## config.mk

```make
export PLATFORM = ihp-sg13g2
export DESIGN_NAME = error_log_arbiter
export DESIGN_NICKNAME = d
export VERILOG_FILES = /design/src/rtl/error_log_arbiter.sv
export SDC_FILE = /design/constraint.sdc
export NUM_CORES = 1
export LEC_CHECK = 0
export ABC_AREA = 1
export BUFFER_PORTS_ARGS = -buffer_cell sg13g2_buf_2
export CORE_MARGIN = 22
export CORE_UTILIZATION = 35
export CTS_CLUSTER_DIAMETER = 80
export DETAILED_ROUTE_END_ITERATION = 8
export PLACE_DENSITY = 0.68
export SETUP_SLACK_MARGIN = 0.5
export SLEW_MARGIN = 5
export SYNTH_ARGS = -nofsm -noshare
export SYNTH_HDL_FRONTEND = slang
export SYNTH_SLANG_ARGS = --single-unit
```

## constraint.sdc

```tcl
create_clock -name clk -period 6.55 [get_ports clk]
set_input_delay 1.31 -clock clk [delete_from_list [all_inputs] [get_ports clk]]
set_output_delay 1.31 -clock clk [all_outputs]
set_load 0.02 [all_outputs]
```

## src/rtl/error_log_arbiter.sv

```systemverilog
// -----------------------------------------------------------------------------
// error_log_arbiter
//
// Shares the error-log RAM between N_REQ error reporters (write side) and one
// lookup client (read side).
//   * Reporters are round-robin arbitrated, one accept per cycle. An accepted
//     record is issued on the RAM write port the following cycle. Records for
//     the reserved address 0 are accepted but dropped.
//   * Lookups run through a four-state FSM (IDLE/ISSUE/WAIT/RESP) that covers
//     the one-cycle RAM read latency. A write to the same address in the ISSUE
//     cycle would make the RAM return stale data, so that write is forwarded.
//   * Saturating counters track issued writes and dropped records.
//
// Ports
//   clk, rst                       clock, asynchronous active-high reset
//   rep_valid/rep_ready            per-reporter handshake (ready is one-hot/zero)
//   rep_addr/rep_err               packed reporter records, slot i at [i*W +: W]
//   rd_req/rd_ready/rd_addr        lookup request handshake
//   rd_valid/rd_data               one-cycle lookup result (0 = not found)
//   ram_we/ram_waddr/ram_werr      RAM write port
//   ram_re/ram_raddr/ram_rerr      RAM read port (ram_rerr one cycle after ram_re)
//   stat_clr                       synchronous clear of both counters
//   wr_count/drop_count            saturating statistics
// -----------------------------------------------------------------------------
module error_log_arbiter #(
    parameter int N_REQ  = 4,
    parameter int ADDR_W = 32,
    parameter int ERR_W  = 10,
    parameter int CNT_W  = 16
) (
    input  logic                    clk,
    input  logic                    rst,
    input  logic [N_REQ-1:0]        rep_valid,
    output logic [N_REQ-1:0]        rep_ready,
    input  logic [N_REQ*ADDR_W-1:0] rep_addr,
    input  logic [N_REQ*ERR_W-1:0]  rep_err,
    input  logic                    rd_req,
    output logic                    rd_ready,
    input  logic [ADDR_W-1:0]       rd_addr,
    output logic                    rd_valid,
    output logic [ERR_W-1:0]        rd_data,
    output logic                    ram_we,
    output logic [ADDR_W-1:0]       ram_waddr,
    output logic [ERR_W-1:0]        ram_werr,
    output logic                    ram_re,
    output logic [ADDR_W-1:0]       ram_raddr,
    input  logic [ERR_W-1:0]        ram_rerr,
    input  logic                    stat_clr,
    output logic [CNT_W-1:0]        wr_count,
    output logic [CNT_W-1:0]        drop_count
);

    localparam int PTR_W = (N_REQ > 1) ? $clog2(N_REQ) : 1;

    typedef enum logic [1:0] {
        S_IDLE,
        S_ISSUE,
        S_WAIT,
        S_RESP
    } rd_state_t;

    // ---------------------------------------------------------------------
    // Round-robin grant
    // ---------------------------------------------------------------------
    logic [PTR_W-1:0]  ptr_q, ptr_d;
    logic [PTR_W-1:0]  grant_idx;
    logic              grant_any;
    logic [ADDR_W-1:0] sel_addr;
    logic [ERR_W-1:0]  sel_err;
    logic              wr_inc;
    logic              drop_inc;

    always_comb begin
        int idx;
        // NOTE: every signal driven here gets a default first so no path
        // leaves it unassigned; otherwise synthesis infers a latch.
        grant_any = 1'b0;
        grant_idx = '0;
        idx       = 0;
        // Search upward from the pointer, wrapping, and take the first valid.
        for (int k = 0; k < N_REQ; k++) begin
            idx = int'(ptr_q) + k;
            if (idx >= N_REQ) idx = idx - N_REQ;
            if (!grant_any && rep_valid[idx]) begin
                grant_any = 1'b1;
                grant_idx = PTR_W'(idx);
            end
        end
    end

    assign rep_ready = grant_any ? (N_REQ'(1) << grant_idx) : '0;
    assign sel_addr  = rep_addr[grant_idx*ADDR_W +: ADDR_W];
    assign sel_err   = rep_err[grant_idx*ERR_W +: ERR_W];

    // Address 0 is reserved: the record is consumed but never written.
    assign wr_inc    = grant_any && (sel_addr != '0);
    assign drop_inc  = grant_any && (sel_addr == '0);

    always_comb begin
        ptr_d = ptr_q;
        if (grant_any) begin
            ptr_d = (grant_idx == PTR_W'(N_REQ - 1)) ? '0 : grant_idx + 1'b1;
        end
    end

    // ---------------------------------------------------------------------
    // Saturating statistics; a clear in the same cycle as an increment wins.
    // ---------------------------------------------------------------------
    logic [CNT_W-1:0] wr_count_q,   wr_count_d;
    logic [CNT_W-1:0] drop_count_q, drop_count_d;

    always_comb begin
        wr_count_d   = wr_count_q;
        drop_count_d = drop_count_q;
        if (stat_clr) begin
            wr_count_d   = '0;
            drop_count_d = '0;
        end else begin
            if (wr_inc && (wr_count_q != '1))     wr_count_d   = wr_count_q + 1'b1;
            if (drop_inc && (drop_count_q != '1)) drop_count_d = drop_count_q + 1'b1;
        end
    end

    // ---------------------------------------------------------------------
    // Write issue stage
    // ---------------------------------------------------------------------
    logic              ram_we_q;
    logic [ADDR_W-1:0] ram_waddr_q;
    logic [ERR_W-1:0]  ram_werr_q;

    // NOTE: sequential state uses non-blocking assignments so every register
    // samples the pre-edge values regardless of statement order.
    always_ff @(posedge clk or posedge rst) begin
        if (rst) begin
            ptr_q        <= '0;
            ram_we_q     <= 1'b0;
            ram_waddr_q  <= '0;
            ram_werr_q   <= '0;
            wr_count_q   <= '0;
            drop_count_q <= '0;
        end else begin
            ptr_q        <= ptr_d;
            ram_we_q     <= wr_inc;
            wr_count_q   <= wr_count_d;
            drop_count_q <= drop_count_d;
            if (wr_inc) begin
                ram_waddr_q <= sel_addr;
                ram_werr_q  <= sel_err;
            end
        end
    end

    // ---------------------------------------------------------------------
    // Read FSM
    // ---------------------------------------------------------------------
    rd_state_t         state_q;
    logic              ram_re_q;
    logic [ADDR_W-1:0] ram_raddr_q;
    logic              fwd_q;
    logic [ERR_W-1:0]  fwd_err_q;
    logic              rd_valid_q;
    logic [ERR_W-1:0]  rd_data_q;

    always_ff @(posedge clk or posedge rst) begin
        if (rst) begin
            state_q     <= S_IDLE;
            ram_re_q    <= 1'b0;
            ram_raddr_q <= '0;
            fwd_q       <= 1'b0;
            fwd_err_q   <= '0;
            rd_valid_q  <= 1'b0;
            rd_data_q   <= '0;
        end else begin
            case (state_q)
                S_IDLE: begin
                    if (rd_req) begin
                        state_q     <= S_ISSUE;
                        ram_re_q    <= 1'b1;
                        ram_raddr_q <= rd_addr;
                    end
                end
                S_ISSUE: begin
                    // A write landing on the same address this cycle is not
                    // visible in the RAM read data, so keep its value aside.
                    ram_re_q  <= 1'b0;
                    fwd_q     <= ram_we_q && (ram_waddr_q == ram_raddr_q);
                    fwd_err_q <= ram_werr_q;
                    state_q   <= S_WAIT;
                end
                S_WAIT: begin
                    rd_data_q  <= fwd_q ? fwd_err_q : ram_rerr;
                    rd_valid_q <= 1'b1;
                    state_q    <= S_RESP;
                end
                S_RESP: begin
                    rd_valid_q <= 1'b0;
                    fwd_q      <= 1'b0;
                    state_q    <= S_IDLE;
                end
                default: state_q <= S_IDLE;
            endcase
        end
    end

    assign rd_ready   = (state_q == S_IDLE);
    assign rd_valid   = rd_valid_q;
    assign rd_data    = rd_data_q;
    assign ram_we     = ram_we_q;
    assign ram_waddr  = ram_waddr_q;
    assign ram_werr   = ram_werr_q;
    assign ram_re     = ram_re_q;
    assign ram_raddr  = ram_raddr_q;
    assign wr_count   = wr_count_q;
    assign drop_count = drop_count_q;

endmodule

```

## ihp-sg13g2_excerpts/config.mk

```make
# From ihp-sg13g2/config.mk (excerpt)
# The design's config.mk overrides what is set with ?=.
export DONT_USE_CELLS += \
sg13g2_lgcp_1 \
sg13g2_sighold \
sg13g2_slgcp_1 \
sg13g2_dfrbp_2
export MIN_ROUTING_LAYER    ?= Metal2
export MAX_ROUTING_LAYER    ?= Metal5
```

## ihp-sg13g2_excerpts/tech.lef

```lef
# From ihp-sg13g2/lef/sg13g2_tech.lef (excerpt)
LAYER Metal1
  TYPE ROUTING ;
  DIRECTION HORIZONTAL ;
  PITCH 0.42 ;
  WIDTH 0.16 ;
END Metal1
LAYER Metal2
  TYPE ROUTING ;
  DIRECTION VERTICAL ;
  PITCH 0.48 ;
  WIDTH 0.20 ;
END Metal2
LAYER Metal3
  TYPE ROUTING ;
  DIRECTION HORIZONTAL ;
  PITCH 0.42 ;
  WIDTH 0.20 ;
END Metal3
LAYER Metal4
  TYPE ROUTING ;
  DIRECTION VERTICAL ;
  PITCH 0.48 ;
  WIDTH 0.20 ;
END Metal4
LAYER Metal5
  TYPE ROUTING ;
  DIRECTION HORIZONTAL ;
  PITCH 0.42 ;
  WIDTH 0.20 ;
END Metal5
# From ihp-sg13g2/lef/sg13g2_stdcell.lef (excerpt)
SITE CoreSite
  CLASS CORE ;
  SIZE 0.48 BY 3.78 ;
END CoreSite
```

## ihp-sg13g2_excerpts/setRC.tcl

```tcl
# From ihp-sg13g2/setRC.tcl (excerpt)
# kohm/um and pF/um, for estimates until the routed wires are extracted.
set_layer_rc -layer Metal2 -resistance 2.53519E-03 -capacitance 1.69121E-04
set_layer_rc -layer Metal3 -resistance 1.54329E-03 -capacitance 1.82832E-04
set_layer_rc -layer Metal4 -resistance 6.31424E-04 -capacitance 1.66454E-04
set_layer_rc -layer Metal5 -resistance 6.84051E-04 -capacitance 8.57431E-05
set_wire_rc -signal -resistance 2.07259E-03 -capacitance 1.73072E-04
set_wire_rc -clock -resistance 2.48603E-03 -capacitance 1.44812E-04
```

## ihp-sg13g2_excerpts/cells.lib

```liberty
/* Parts of the Liberty data used for synthesis and timing (excerpt, values as in the source).
   Cells: for some kinds of gate, the type with the most instances after synthesis (run 1). It also
   covers part of the worst setup path after layout (run 1). Some of that path's arcs have their
   delay table, with only the index points near the path's slews and loads. Everything else is left
   out. */
/* ihp-sg13g2/lib/sg13g2_stdcell_typ_1p20V_25C.lib */
library (sg13g2_stdcell_typ_1p20V_25C) {
  delay_model : table_lookup;
  capacitive_load_unit (1,pf);
  leakage_power_unit : "1pW";
  time_unit : "1ns";
  voltage_unit : "1V";
  input_threshold_pct_fall : 50;
  input_threshold_pct_rise : 50;
  nom_temperature : 25;
  nom_voltage : 1.2;
  output_threshold_pct_fall : 50;
  output_threshold_pct_rise : 50;
  slew_lower_threshold_pct_fall : 20;
  slew_lower_threshold_pct_rise : 20;
  slew_upper_threshold_pct_fall : 80;
  slew_upper_threshold_pct_rise : 80;
  operating_conditions (sg13g2_stdcell_typ_1p20V_25C) {
    process : 1;
    temperature : 25;
    voltage : 1.2;
  }
  lu_table_template (TIMING_DELAY_7x7ds1) {
    variable_1 : input_net_transition;
    variable_2 : total_output_net_capacitance;
  }
  cell (sg13g2_buf_2) {
    area : 9.072;
    pin (X) {
      direction : "output";
      function : "A";
      timing () {
        related_pin : "A";
        timing_sense : positive_unate;
        timing_type : combinational;
        cell_rise (TIMING_DELAY_7x7ds1) {
          index_1 ("0.0966, 0.174, 0.3294");
          index_2 ("0.001, 0.0468, 0.078");
          values ( \
            "0.0935084, 0.164723, 0.20844", \
            "0.117733, 0.190429, 0.234213", \
            "0.152792, 0.229717, 0.272788" \
          );
        }
      }
    }
    pin (A) {
      direction : "input";
      capacitance : 0.00261926;
    }
  }
  cell (sg13g2_dfrbpq_1) {
    area : 48.9888;
    cell_leakage_power : 510.516;
    pin (Q) {
      direction : "output";
      function : "IQ";
    }
    pin (CLK) {
      direction : "input";
      capacitance : 0.00276968;
    }
    pin (D) {
      direction : "input";
      capacitance : 0.00141962;
    }
    pin (RESET_B) {
      direction : "input";
      capacitance : 0.00508666;
    }
    ff (IQ,IQN) {
      clear : "RESET_B'";
      clocked_on : "CLK";
      next_state : "D";
    }
  }
  cell (sg13g2_inv_1) {
    area : 5.4432;
    cell_leakage_power : 63.0032;
    pin (Y) {
      direction : "output";
      function : "!(A)";
      timing () {
        related_pin : "A";
        timing_sense : negative_unate;
        timing_type : combinational;
        cell_fall (TIMING_DELAY_7x7ds1) {
          index_1 ("0.0186, 0.0966");
          index_2 ("0.001, 0.0234");
          values ( \
            "0.0198838, 0.0721482", \
            "0.0396842, 0.11785" \
          );
        }
      }
    }
    pin (A) {
      direction : "input";
      capacitance : 0.00286745;
    }
  }
  cell (sg13g2_nand2_1) {
    area : 7.2576;
    cell_leakage_power : 81.2456;
    pin (Y) {
      direction : "output";
      function : "!(A*B)";
      timing () {
        related_pin : "A";
        timing_sense : negative_unate;
        timing_type : combinational;
        cell_fall (TIMING_DELAY_7x7ds1) {
          index_1 ("0.0186, 0.0966");
          index_2 ("0.001, 0.0234");
          values ( \
            "0.0301493, 0.124142", \
            "0.0529312, 0.165599" \
          );
        }
      }
    }
    pin (A) {
      direction : "input";
      capacitance : 0.00288593;
    }
    pin (B) {
      direction : "input";
      capacitance : 0.00297812;
    }
  }
  cell (sg13g2_nand2_2) {
    area : 10.8864;
    pin (Y) {
      direction : "output";
      function : "!(A*B)";
      timing () {
        related_pin : "B";
        timing_sense : negative_unate;
        timing_type : combinational;
        cell_rise (TIMING_DELAY_7x7ds1) {
          index_1 ("0.0186, 0.0966");
          index_2 ("0.001, 0.0468, 0.078");
          values ( \
            "0.0246127, 0.0903247, 0.133784", \
            "0.0487727, 0.133504, 0.17829" \
          );
        }
      }
    }
    pin (A) {
      direction : "input";
      capacitance : 0.00559162;
    }
    pin (B) {
      direction : "input";
      capacitance : 0.00571313;
    }
  }
  cell (sg13g2_nor2_1) {
    area : 7.2576;
    cell_leakage_power : 82.9235;
    pin (Y) {
      direction : "output";
      function : "!(A+B)";
      timing () {
        related_pin : "B";
        timing_sense : negative_unate;
        timing_type : combinational;
        cell_rise (TIMING_DELAY_7x7ds1) {
          index_1 ("0.0186, 0.0966, 0.174");
          index_2 ("0.001, 0.0234");
          values ( \
            "0.0354437, 0.167884", \
            "0.0583183, 0.203188", \
            "0.0706742, 0.236449" \
          );
        }
        cell_fall (TIMING_DELAY_7x7ds1) {
          index_1 ("0.0186, 0.0966");
          index_2 ("0.001, 0.0234, 0.039");
          values ( \
            "0.0219387, 0.0737406, 0.108211", \
            "0.0431965, 0.119781, 0.157191" \
          );
        }
      }
    }
    pin (A) {
      direction : "input";
      capacitance : 0.00304068;
    }
    pin (B) {
      direction : "input";
      capacitance : 0.00291906;
    }
  }
  cell (sg13g2_nor2_2) {
    area : 10.8864;
    pin (Y) {
      direction : "output";
      function : "!(A+B)";
      timing () {
        related_pin : "A";
        timing_sense : negative_unate;
        timing_type : combinational;
        cell_rise (TIMING_DELAY_7x7ds1) {
          index_1 ("0.0186, 0.0966, 0.174");
          index_2 ("0.001, 0.0234");
          values ( \
            "0.0393946, 0.106203", \
            "0.0627281, 0.136898", \
            "0.0745904, 0.16073" \
          );
        }
      }
    }
    pin (A) {
      direction : "input";
      capacitance : 0.00580332;
    }
    pin (B) {
      direction : "input";
      capacitance : 0.00560432;
    }
  }
}
```

After elaboration in Yosys (flattened, before gate mapping)
Cells that the tools add are included.
- bits in registers: 134
- logic and storage cells: 101
- add/subtract/negate cells: 10
- $mul: 1
- magnitude comparators: 8
- eq/ne operators: 8
- shifts and indexed selects: 3
- muxes and demuxes: 37
- reduce and logical (&&, ||, !) cells: 21
- operator list (cell ; count):
    $lt A32 B4 Y1 const B ; 4
    $mux W32 ; 4
    $shiftx A128 B8 Y32 ; 1
    $mux W16 ; 4
    $shiftx A40 B7 Y10 ; 1
    $add A16 B1 Y16 const B ; 2
    $eq A32 B32 Y1 ; 1
    $logic_not A32 Y1 ; 1
    $ne A16 B16 Y1 const B ; 2
    $reduce_bool A32 Y1 ; 1
    $mux W1 ; 13
    $mux W2 ; 6
    $sub A3 B3 Y4 const B ; 3
    $mux W10 ; 1
    $reduce_bool A2 Y1 ; 5
    $ge A3 B3 Y1 const B ; 3
    $bmux W1 S2 ; 4
    $logic_and A1 B1 Y1 ; 8
    $pmux W2 S4 ; 1
    $add A2 B2 Y3 const B ; 2
    $eq A2 B2 Y1 const B ; 3
    $pmux W1 S2 ; 3
    $mul A2 B3 Y5 const B ; 1
    $mux W4 ; 1
    other kinds (10) ; 13

Depth between registers and ports, before layout
Gate-level depths: netlist (run 1).
- depth in word-level cells: 21
- mapped depth: 26
- depth with buffers taken out: 23

Worst setup path after synthesis (run 1)
OpenSTA, ideal clock, no wires.
- kind: input-to-output
- start: input rep_valid[2]
- end: output rep_ready[1]
- arrival time: 2285 ps
- required time: 5240 ps
- path slack: 2955 ps
- stages on the path: 12
- buffers on the path: 3
- cells stage by stage: nand2_1 nand2_1 nand2_1 nand2_2 nor2_2 nor2_2 inv_1 nand2_2 buf_8 nor2_2 buf_8 buf_1
- longest elaborated chain between the ends: 15
- RTL lines (what ; line ; source):
    start, declared ; 33 ; input logic [N_REQ-1:0] rep_valid,
    $bmux W1 S2 ; 84 ; if (!grant_any && rep_valid[idx]) begin
    $mux W1 (not written as such) (2 in a row) ; 84 ;
    $mux W1 ; 84 ;
    $logic_not A1 Y1 ; 84 ;
    $logic_and A1 B1 Y1 ; 84 ;
    $mux W1 ; 84 ;
    $logic_not A1 Y1 ; 84 ;
    $logic_and A1 B1 Y1 ; 84 ;
    $mux W1 ; 84 ;
    $logic_not A1 Y1 ; 84 ;
    $logic_and A1 B1 Y1 ; 84 ;
    $mux W2 ; 84 ;
    $shl A1 B2 Y4 ; 91 ; assign rep_ready = grant_any ? (N_REQ'(1) << grant_idx) : '0;
    $mux W4 * ; 91 ;
    end, declared ; 34 ; output logic [N_REQ-1:0] rep_ready,
Every way passes the cells marked *; elsewhere a longest branch is shown, timed or not. The select of a mux whose other input is x is not followed.

Final worst setup path (run 1)
- start: input rep_valid[3]
- end: output rep_ready[2]
Same word-level chain as after synthesis.

The excerpt's cells in the synthesized netlist (run 1)
- cells by type (library cell ; count ; total area (um^2)):
    nand2_1 ; 231 ; 1676.5
    dfrbpq_1 ; 134 ; 6564.5
    nor2_1 ; 82 ; 595.1
    inv_1 ; 71 ; 386.5
    nand2_2 ; 66 ; 718.5
    nor2_2 ; 52 ; 566.1
    buf_2 ; 13 ; 117.9
    types not in the excerpt (22) ; 369 ; 4161.0
    all cells ; 1018 ; 14786.1

Worst setup path after layout (run 1), arc by arc
Loads are pin plus wire capacitance. Wire resistance can move a delay away from a plain table lookup.
- kind: input-to-output
- input arrival: 1.3100 ns
- arc by arc (library cell ; timing arc ; transitions ; input wire delay (ns) ; slew at the input (ns) ; fanout ; output load (pF) ; cell delay (ns) ; arrival at the output (ns)):
    buf_2 ; A to X ; fall to fall ; 0.0001 ; 0.0003 ; 3 ; 0.0109 ; 0.0657 ; 1.3759
    inv_1 ; A to Y ; fall to rise ; 0.0001 ; 0.0285 ; 2 ; 0.0071 ; 0.0414 ; 1.4174
    nand2_1 ; A to Y ; rise to fall ; 0.0000 ; 0.0374 ; 1 ; 0.0057 ; 0.0563 ; 1.4738
    nand2_1 ; B to Y ; fall to rise ; 0.0001 ; 0.0574 ; 2 ; 0.0071 ; 0.0589 ; 1.5328
    nor2_1 ; B to Y ; rise to fall ; 0.0000 ; 0.0473 ; 2 ; 0.0075 ; 0.0474 ; 1.5802
    nor2_1 ; B to Y ; fall to rise ; 0.0000 ; 0.0391 ; 2 ; 0.0074 ; 0.0802 ; 1.6604
    nand2_1 ; A to Y ; rise to fall ; 0.0000 ; 0.0792 ; 1 ; 0.0073 ; 0.0784 ; 1.7388
    nor2_2 ; A to Y ; fall to rise ; 0.0000 ; 0.0662 ; 2 ; 0.0087 ; 0.0780 ; 1.8169
    inv_1 ; A to Y ; rise to fall ; 0.0001 ; 0.0560 ; 1 ; 0.0060 ; 0.0437 ; 1.8607
    nand2_2 ; B to Y ; fall to rise ; 0.0000 ; 0.0306 ; 7 ; 0.0357 ; 0.0800 ; 1.9407
    buf_1 ; A to X ; rise to rise ; 0.0003 ; 0.0910 ; 8 ; 0.0381 ; 0.1874 ; 2.1284
    nand2_2 ; A to Y ; rise to fall ; 0.0006 ; 0.1605 ; 7 ; 0.0395 ; 0.1764 ; 2.3054
    inv_4 ; A to Y ; fall to rise ; 0.0008 ; 0.1532 ; 7 ; 0.0458 ; 0.0914 ; 2.3976
    buf_1 ; A to X ; rise to rise ; 0.0003 ; 0.0769 ; 8 ; 0.0417 ; 0.1913 ; 2.5892
    buf_2 ; A to X ; rise to rise ; 0.0007 ; 0.1748 ; 1 ; 0.0240 ; 0.1543 ; 2.7442
- arrival time: 2.7444 ns
- required time: 5.2400 ns
- path slack: 2.4956 ns

==> flow_summary.json, run 1 <==
{
  "hold_viol_final": 0,
  "routed_wl_um": 44500,
  "max_stage_delay_ns": 0.19,
  "timing.rr.end": "ram_waddr[30]",
  "synth_top_area_share_pct": 44.4,
  "wl_metal3_um": 20500,
  "yosysWarnings": 1,
  "synth.area.top_cells": "dfrbpq_1 44%, nand2_1 11%, nand3_1 5.6%, nand2_2 4.9%, nor2_1 4.0%",
  "nNetsFinal": 1666,
  "grt_pass1_wl_um": 64400,
  "final_cell_mix": "341 x buf_2, 231 x nand2_1, 134 x dfrbpq_1",
  "timing.final.setup_violations": 0,
  "port_buffers": 341,
  "numCtsBuffers": 49,
  "clock_skew_ns": 0.00631,
  "yosysTopAreaCell": "dfrbpq_1",
  "reg2reg_depth": 23,
  "p_seq_share_pct": 35.4,
  "viasPerCell": 5.66,
  "syn-mean-instance-area_um2": 14.5,
  "grt_pass1_vias": 8608,
  "n_tap_cell": 0,
  "power_density_nw_per_um2": 260,
  "fillers": 2583,
  "cp_common_cell": "nand2_1",
  "cts_tree": "built",
  "antenna_found_initial": 0,
  "synth_area_um2": 14800,
  "final.setup.tns_ns": 0,
  "postCtsHoldBufs": 0,
  "whs_ns": 0.285,
  "power_switching_uw": 1890,
  "drv_fanout": 1,
  "path_clk_slew_ns": 0.02,
  "drtAntennaViolNets": 0,
  "postCtsSetupRepairBufs": 0,
  "clock_latency_ns": 0.37,
  "path_buf_inv": 7,
  "syn2layout_area_growth_pct": 30.4,
  "clkPwrFrac_pct": 20.6,
  "antennaDiodeCount": 0,
  "crit_family": "buffers and inverters",
  "critPathMaxFanout": 8,
  "criticalPathCategory": "in2out",
  "core_um2": 41900,
  "swShare_pct": 37.7,
  "drc": 0,
  "grt_max_degree": 17,
  "r2r-start": "ptr_q[0]",
  "hp-class": "reg2reg",
  "dpl.cell_count": 1397,
  "wl_metal2_um": 22800,
  "gp_congestion": 0.628,
  "maxCapViolCount": 0,
  "post_cts_resized": 0,
  "drt-initial-drc-count": 404,
  "endpoint_kind": "output pin",
  "cts_sinks": 134,
  "avgRoutedWirePerCell_um": 30.6,
  "boundaryPins": 342,
  "critPathLaunchType": "input pin",
  "via_count": 8217,
  "ys_types": 29,
  "p_int_uw": 3130,
  "dp_hpwl_um": 37600,
  "die_w_um": 250,
  "dieArea_um2": 62300,
  "grt.overflow.total": 0,
  "rsz0062_at_grt": "false",
  "slowest_stage": "buf_1",
  "violations": "max-fanout violations",
  "p_leak_uw": 1.53,
  "combPwrFrac_pct": 44.0,
  "instances_no_fill": 1452,
  "grt.total_usage_pct": 9.35,
  "yosysSeqAreaShare_pct": 44.4,
  "start_util_pct": 35.3,
  "finalCriticalPeriod_ns": 4.05,
  "max_clock_freq_ghz": 0.247,
  "drive_gt1_share_pct": 36.1,
  "cp-endpoint": "rep_ready[2]",
  "root_buffer": "buf_8",
  "ys_ff_latch": 134,
  "syn_nets": 1236,
  "rows": 54,
  "cp.arrival_ns": 2.74,
  "clock_path_buffers": 3,
  "fin_crit_sh_pct": 61.9,
  "dr.pass1.iters": 4,
  "cp-startpoint": "rep_valid[3]",
  "crit_cells": 15,
  "ir_drop_mv": 6.82,
  "route.metal4.wl_um": 1140,
  "r2r_slack_ns": 3.06,
  "die_height_um": 250,
  "ys.flop_type": "dfrbpq_1",
  "slew_viol_final": 0,
  "worst_pin_slew_ns": 0.423,
  "status": "finished, violations left",
  "final_common_cell": "buf_2",
  "cts_max_level": 5,
  "slew_headroom_pct": 83.1,
  "syn_inst": 1018,
  "critPathRequiredTime_ns": 5.24,
  "worstPathCellList": "buf_2, inv_1, nand2_1, nand2_1, nor2_1, nor2_1, nand2_1, nor2_2, inv_1, nand2_2, buf_1, nand2_2, inv_4, buf_1, buf_2"
}
-- stage by stage --
stage                     total power (uW)  setup slack (ns)  utilization (%)  area, um^2
after floorplan                       3370              2.74                -       14800
after global placement                3970              2.36             42.3       17700
after detailed placement              4000              2.26             42.3       17700
after CTS                             5050              2.49             46.0       19300
after global routing                  5350              2.31             46.0       19300
final                                 5020              2.50             46.0       19300
-- metal layers --
metal	track usage, %	up-vias	share of wire, %
Metal1	-	4276	-
Metal2	22.7	3776	51
Metal3	15.4	163	46
Metal4	0.113	2	2.6
Metal5	0	-	0.022
-- registers in the layout, indices dropped and copies added, names as in the netlist, 10 cells and up --
| register | flops |
|---|---|
| wr_count | 16 |
| drop_count | 16 |
| fwd_err_q | 10 |
| ram_werr | 10 |
| rd_data | 10 |
| ram_raddr | 32 |
| ram_waddr | 32 |
-- synthesized netlist by cell type, types with 2 or more instances --
master	count
a21oi_1	62
a22oi_1	33
buf_1	18
buf_16	3
buf_2	13
buf_4	8
buf_8	13
dfrbpq_1	134
inv_1	71
inv_2	6
inv_4	3
mux2_1	28
nand2_1	231
nand2_2	66
nand2b_1	2
nand3_1	91
nand4_1	4
nor2_1	82
nor2_2	52
nor2b_1	3
nor2b_2	6
nor3_1	17
nor4_1	4
o21ai_1	38
xnor2_1	11
xor2_1	16
-- power groups by stage --
stage               sequential [uW]  combinational (uW)  clock [uW]
finish                         1780                2210        1040
global route                   1810                2450        1090
CTS                            1780                2220        1050
detailed placement             1790                2210           0
global placement               1790                2180           0
floorplan                      1870                1500           0
-- worst min path at each step --
stage	end	startpoint	cells after the start	slack (ns)
5_1_grt	fwd_err_q[1]	fwd_err_q[1]	2	0.31
3_3_place_gp	fwd_err_q[0]	fwd_err_q[0]	2	0.28
6_report	fwd_err_q[1]	fwd_err_q[1]	2	0.28
4_1_cts	rd_data[1]	fwd_err_q[1]	2	0.29
2_1_floorplan	state_q[0]	state_q[0]	1	0.27
3_5_place_dp	fwd_err_q[1]	fwd_err_q[1]	2	0.28
-- worst reg2reg max path, stage by stage (launching register included) --
cell and delay, ns:
dfrbpq_1 0.26, buf_1 0.20, xnor2_1 0.22, nor2_2 0.09, o21ai_1 0.13, nand3_1 0.26, nor2_2 0.15, buf_1 0.20
buf_1 0.18, buf_1 0.18, nand2_1 0.08, nand2_1 0.06, nor2_2 0.05, nand2_2 0.04, nor2_2 0.04, nand2_2 0.03
nor2_2 0.04, a21oi_2 0.15, buf_1 0.18, buf_1 0.18, buf_1 0.19, buf_1 0.20, nor2_1 0.08, a21oi_1 0.13
-- layout make-up --
type / count / area (um^2) / share of cell area [%]
inverter: 80 / 463 / 2.40
multi-input combinational: 749 / 6950 / 36.1
clock buffer: 49 / 1500 / 7.80
sequential: 134 / 6560 / 34.0
clock inverter: 6 / 32.7 / 0.169
timing repair buffer: 434 / 3770 / 19.5
-- logic make-up after synthesis --
group,share of synthesized area (%)
flops,44.4
xor+xnor,2.65
mux,3.44
compound gates,8.84
buf+inv,8.59
simple gates,32.1
Power figures use the tool's default switching activity.
==> inputs of run 2 (changes only) <==
--- a/config.mk
+++ b/config.mk
@@ -11,7 +11,7 @@
 export CORE_UTILIZATION = 35
 export CTS_CLUSTER_DIAMETER = 80
 export DETAILED_ROUTE_END_ITERATION = 8
-export PLACE_DENSITY = 0.68
+export PLACE_DENSITY = 0.71
 export SETUP_SLACK_MARGIN = 0.5
 export SLEW_MARGIN = 5
 export SYNTH_ARGS = -nofsm -noshare
==> constraint.sdc (replaced) <==
create_clock -name clk -period 3.4 [get_ports clk]
set_input_delay 0.68 -clock clk [delete_from_list [all_inputs] [get_ports clk]]
set_output_delay 0.68 -clock clk [all_outputs]
set_load 0.02 [all_outputs]
==> run 2 against run 1 <==
  * The run still ends with max-fanout violations unresolved
  * Global-route usage grew 0.065 points
  * Combinational power grew 97%
  * Power grew 94%
  * Sequential share of layout area shrank 0.31 points
  * Final cell count grew 1.2%
  * Largest power group unchanged
  * Register-to-register slack lost 2.4 ns
  * Clock skew grew 0.0017 ns
  * Clock-buffer cell count is the same
  * Critical path depth shrank 1
  * Wire length grew 0.93%
  * Clock power grew 90%
  * Design area grew 0.92%
==> flow_summary.json, run 2 (same netlist as run 1, synthesis figures left out) <==
{
  "drt-initial-drc-count": 338,
  "multiInputGateArea_um2": 6950,
  "p_leak_uw": 1.53,
  "finalCriticalPeriod_ns": 2.74,
  "worst_pin_slew_ns": 0.374,
  "grt.overflow.total": 0,
  "drc": 0,
  "final_cell_mix": "354 x buf_2, 231 x nand2_1, 134 x dfrbpq_1",
  "path_clk_slew_ns": 0.03,
  "gp_congestion": 0.623,
  "nNetsFinal": 1684,
  "fin_crit_sh_pct": 80.7,
  "critPathMaxFanout": 8,
  "drive_gt1_share_pct": 36.8,
  "register_area_um2": 6560,
  "slew_viol_final": 0,
  "placed_area_um2": 17800,
  "final.setup.tns_ns": 0,
  "die_w_um": 250,
  "clock_skew_ns": 0.00798,
  "critPathLaunchType": "register",
  "dr.pass1.iters": 4,
  "routed_wl_um": 44900,
  "r2r_slack_ns": 0.68,
  "n_tap_cell": 0,
  "postLayoutCellArea_um2": 19500,
  "hold_end": "fwd_err_q[3]",
  "cp.arrival_ns": 2.06,
  "final_common_cell": "buf_2",
  "drtAntennaViolNets": 0,
  "criticalPathCategory": "reg2out",
  "min_from": "fwd_err_q[3]",
  "rows": 54,
  "maxCapViolCount": 0,
  "core_um2": 41900,
  "ir_drop_mv": 23.0,
  "via_count": 8338,
  "drv_fanout": 1,
  "port_buffers": 341,
  "slew_headroom_pct": 85.1,
  "clock_path_buffers": 3,
  "avgRoutedWirePerCell_um": 30.6,
  "dp_hpwl_um": 38200,
  "root_buffer": "buf_8",
  "grt_pass1_wl_um": 65200,
  "fillers": 2558,
  "dieArea_um2": 62300,
  "reg2reg_depth": 25,
  "power_density_nw_per_um2": 501,
  "hp-class": "reg2reg",
  "antennaDiodeCount": 0,
  "timing.final.setup_violations": 0,
  "r2r-start": "ptr_q[0]",
  "grt.total_usage_pct": 9.42,
  "endpoint_kind": "output pin",
  "start_util_pct": 35.3,
  "min_path_cells": 2,
  "hold_viol_final": 0,
  "max_clock_freq_ghz": 0.364,
  "status": "finished, violations left",
  "cts_sinks": 134,
  "cts_tree": "built",
  "cts_max_level": 5,
  "die_height_um": 250,
  "numCtsBuffers": 49,
  "timing.rr.end": "drop_count[10]",
  "syn2layout_area_growth_pct": 31.6,
  "rsz0062_at_grt": "true",
  "grt_max_degree": 17,
  "violations": "max-fanout violations",
  "critPathRequiredTime_ns": 2.72,
  "clock_latency_ns": 0.37,
  "postCtsHoldBufs": 0,
  "viasPerCell": 5.67,
  "grt_pass1_vias": 8760,
  "antenna_found_initial": 0,
  "boundaryPins": 342
}
[run 2: worst max-delay path by stage]
stage                 startpoint              to  slack, ns  cells after the start
global placement    rep_valid[2]  drop_count[11]       0.37                     24
global route            ptr_q[0]  drop_count[12]       0.46                     25
CTS                     ptr_q[0]  drop_count[10]       0.54                     22
floorplan           rep_valid[2]   drop_count[2]       1.00                     25
finish                  ptr_q[0]    rep_ready[2]       0.66                     14
detailed placement  rep_valid[2]  drop_count[10]       0.30                     24
[run 2: through the flow]
| step | instances | util, % | setup slack, ns | power (uW) | hold slack, ns |
|---|---|---|---|---|---|
| 2_1_floorplan | 1018 | - | 1.00 | 6490 | 0.267 |
| 3_3_place_gp | 1404 | 42.5 | 0.371 | 7700 | 0.274 |
| 3_5_place_dp | 1404 | 42.5 | 0.297 | 7770 | 0.277 |
| 4_1_cts | 1459 | 46.2 | 0.542 | 9770 | 0.290 |
| 5_1_grt | 1470 | 46.4 | 0.460 | 10400 | 0.298 |
| 6_report | 1470 | 46.4 | 0.655 | 9750 | 0.288 |
[run 2: layout make-up]
class	count	share of cell area, %
clock buffers	49	7.73
clock inverters	6	0.168
multi-input cells	749	35.7
inverters	80	2.39
flip-flops and latches	134	33.7
repair buffers	452	20.3
[run 2: what timing repair did]
action,CTS,global route
resized for setup,0,10
endpoints found under the setup margin,0,70
setup buffers,0,11
[run 2: worst max-delay path, stage by stage (launching register included)]
cell	delay (ns)
dfrbpq_1	0.26
buf_2	0.17
xnor2_1	0.14
buf_2	0.13
nand2_2	0.05
nand2_2	0.05
nor2_2	0.05
nor2_2	0.06
inv_1	0.04
nand2_2	0.07
buf_1	0.16
nand2_2	0.13
inv_4	0.10
buf_1	0.16
buf_2	0.14
[run 2: power by group]
part           switching, uW  internal, uW
clock network            583          1400
logic                   2730          1620
registers                363          3060
total                   3680          6080
[run 2: layer usage]
layer	wire length [um]	global-route usage (%)
Metal5	0	0
Metal3	20500	15.4
Metal4	1400	0.311
Metal2	23000	22.7
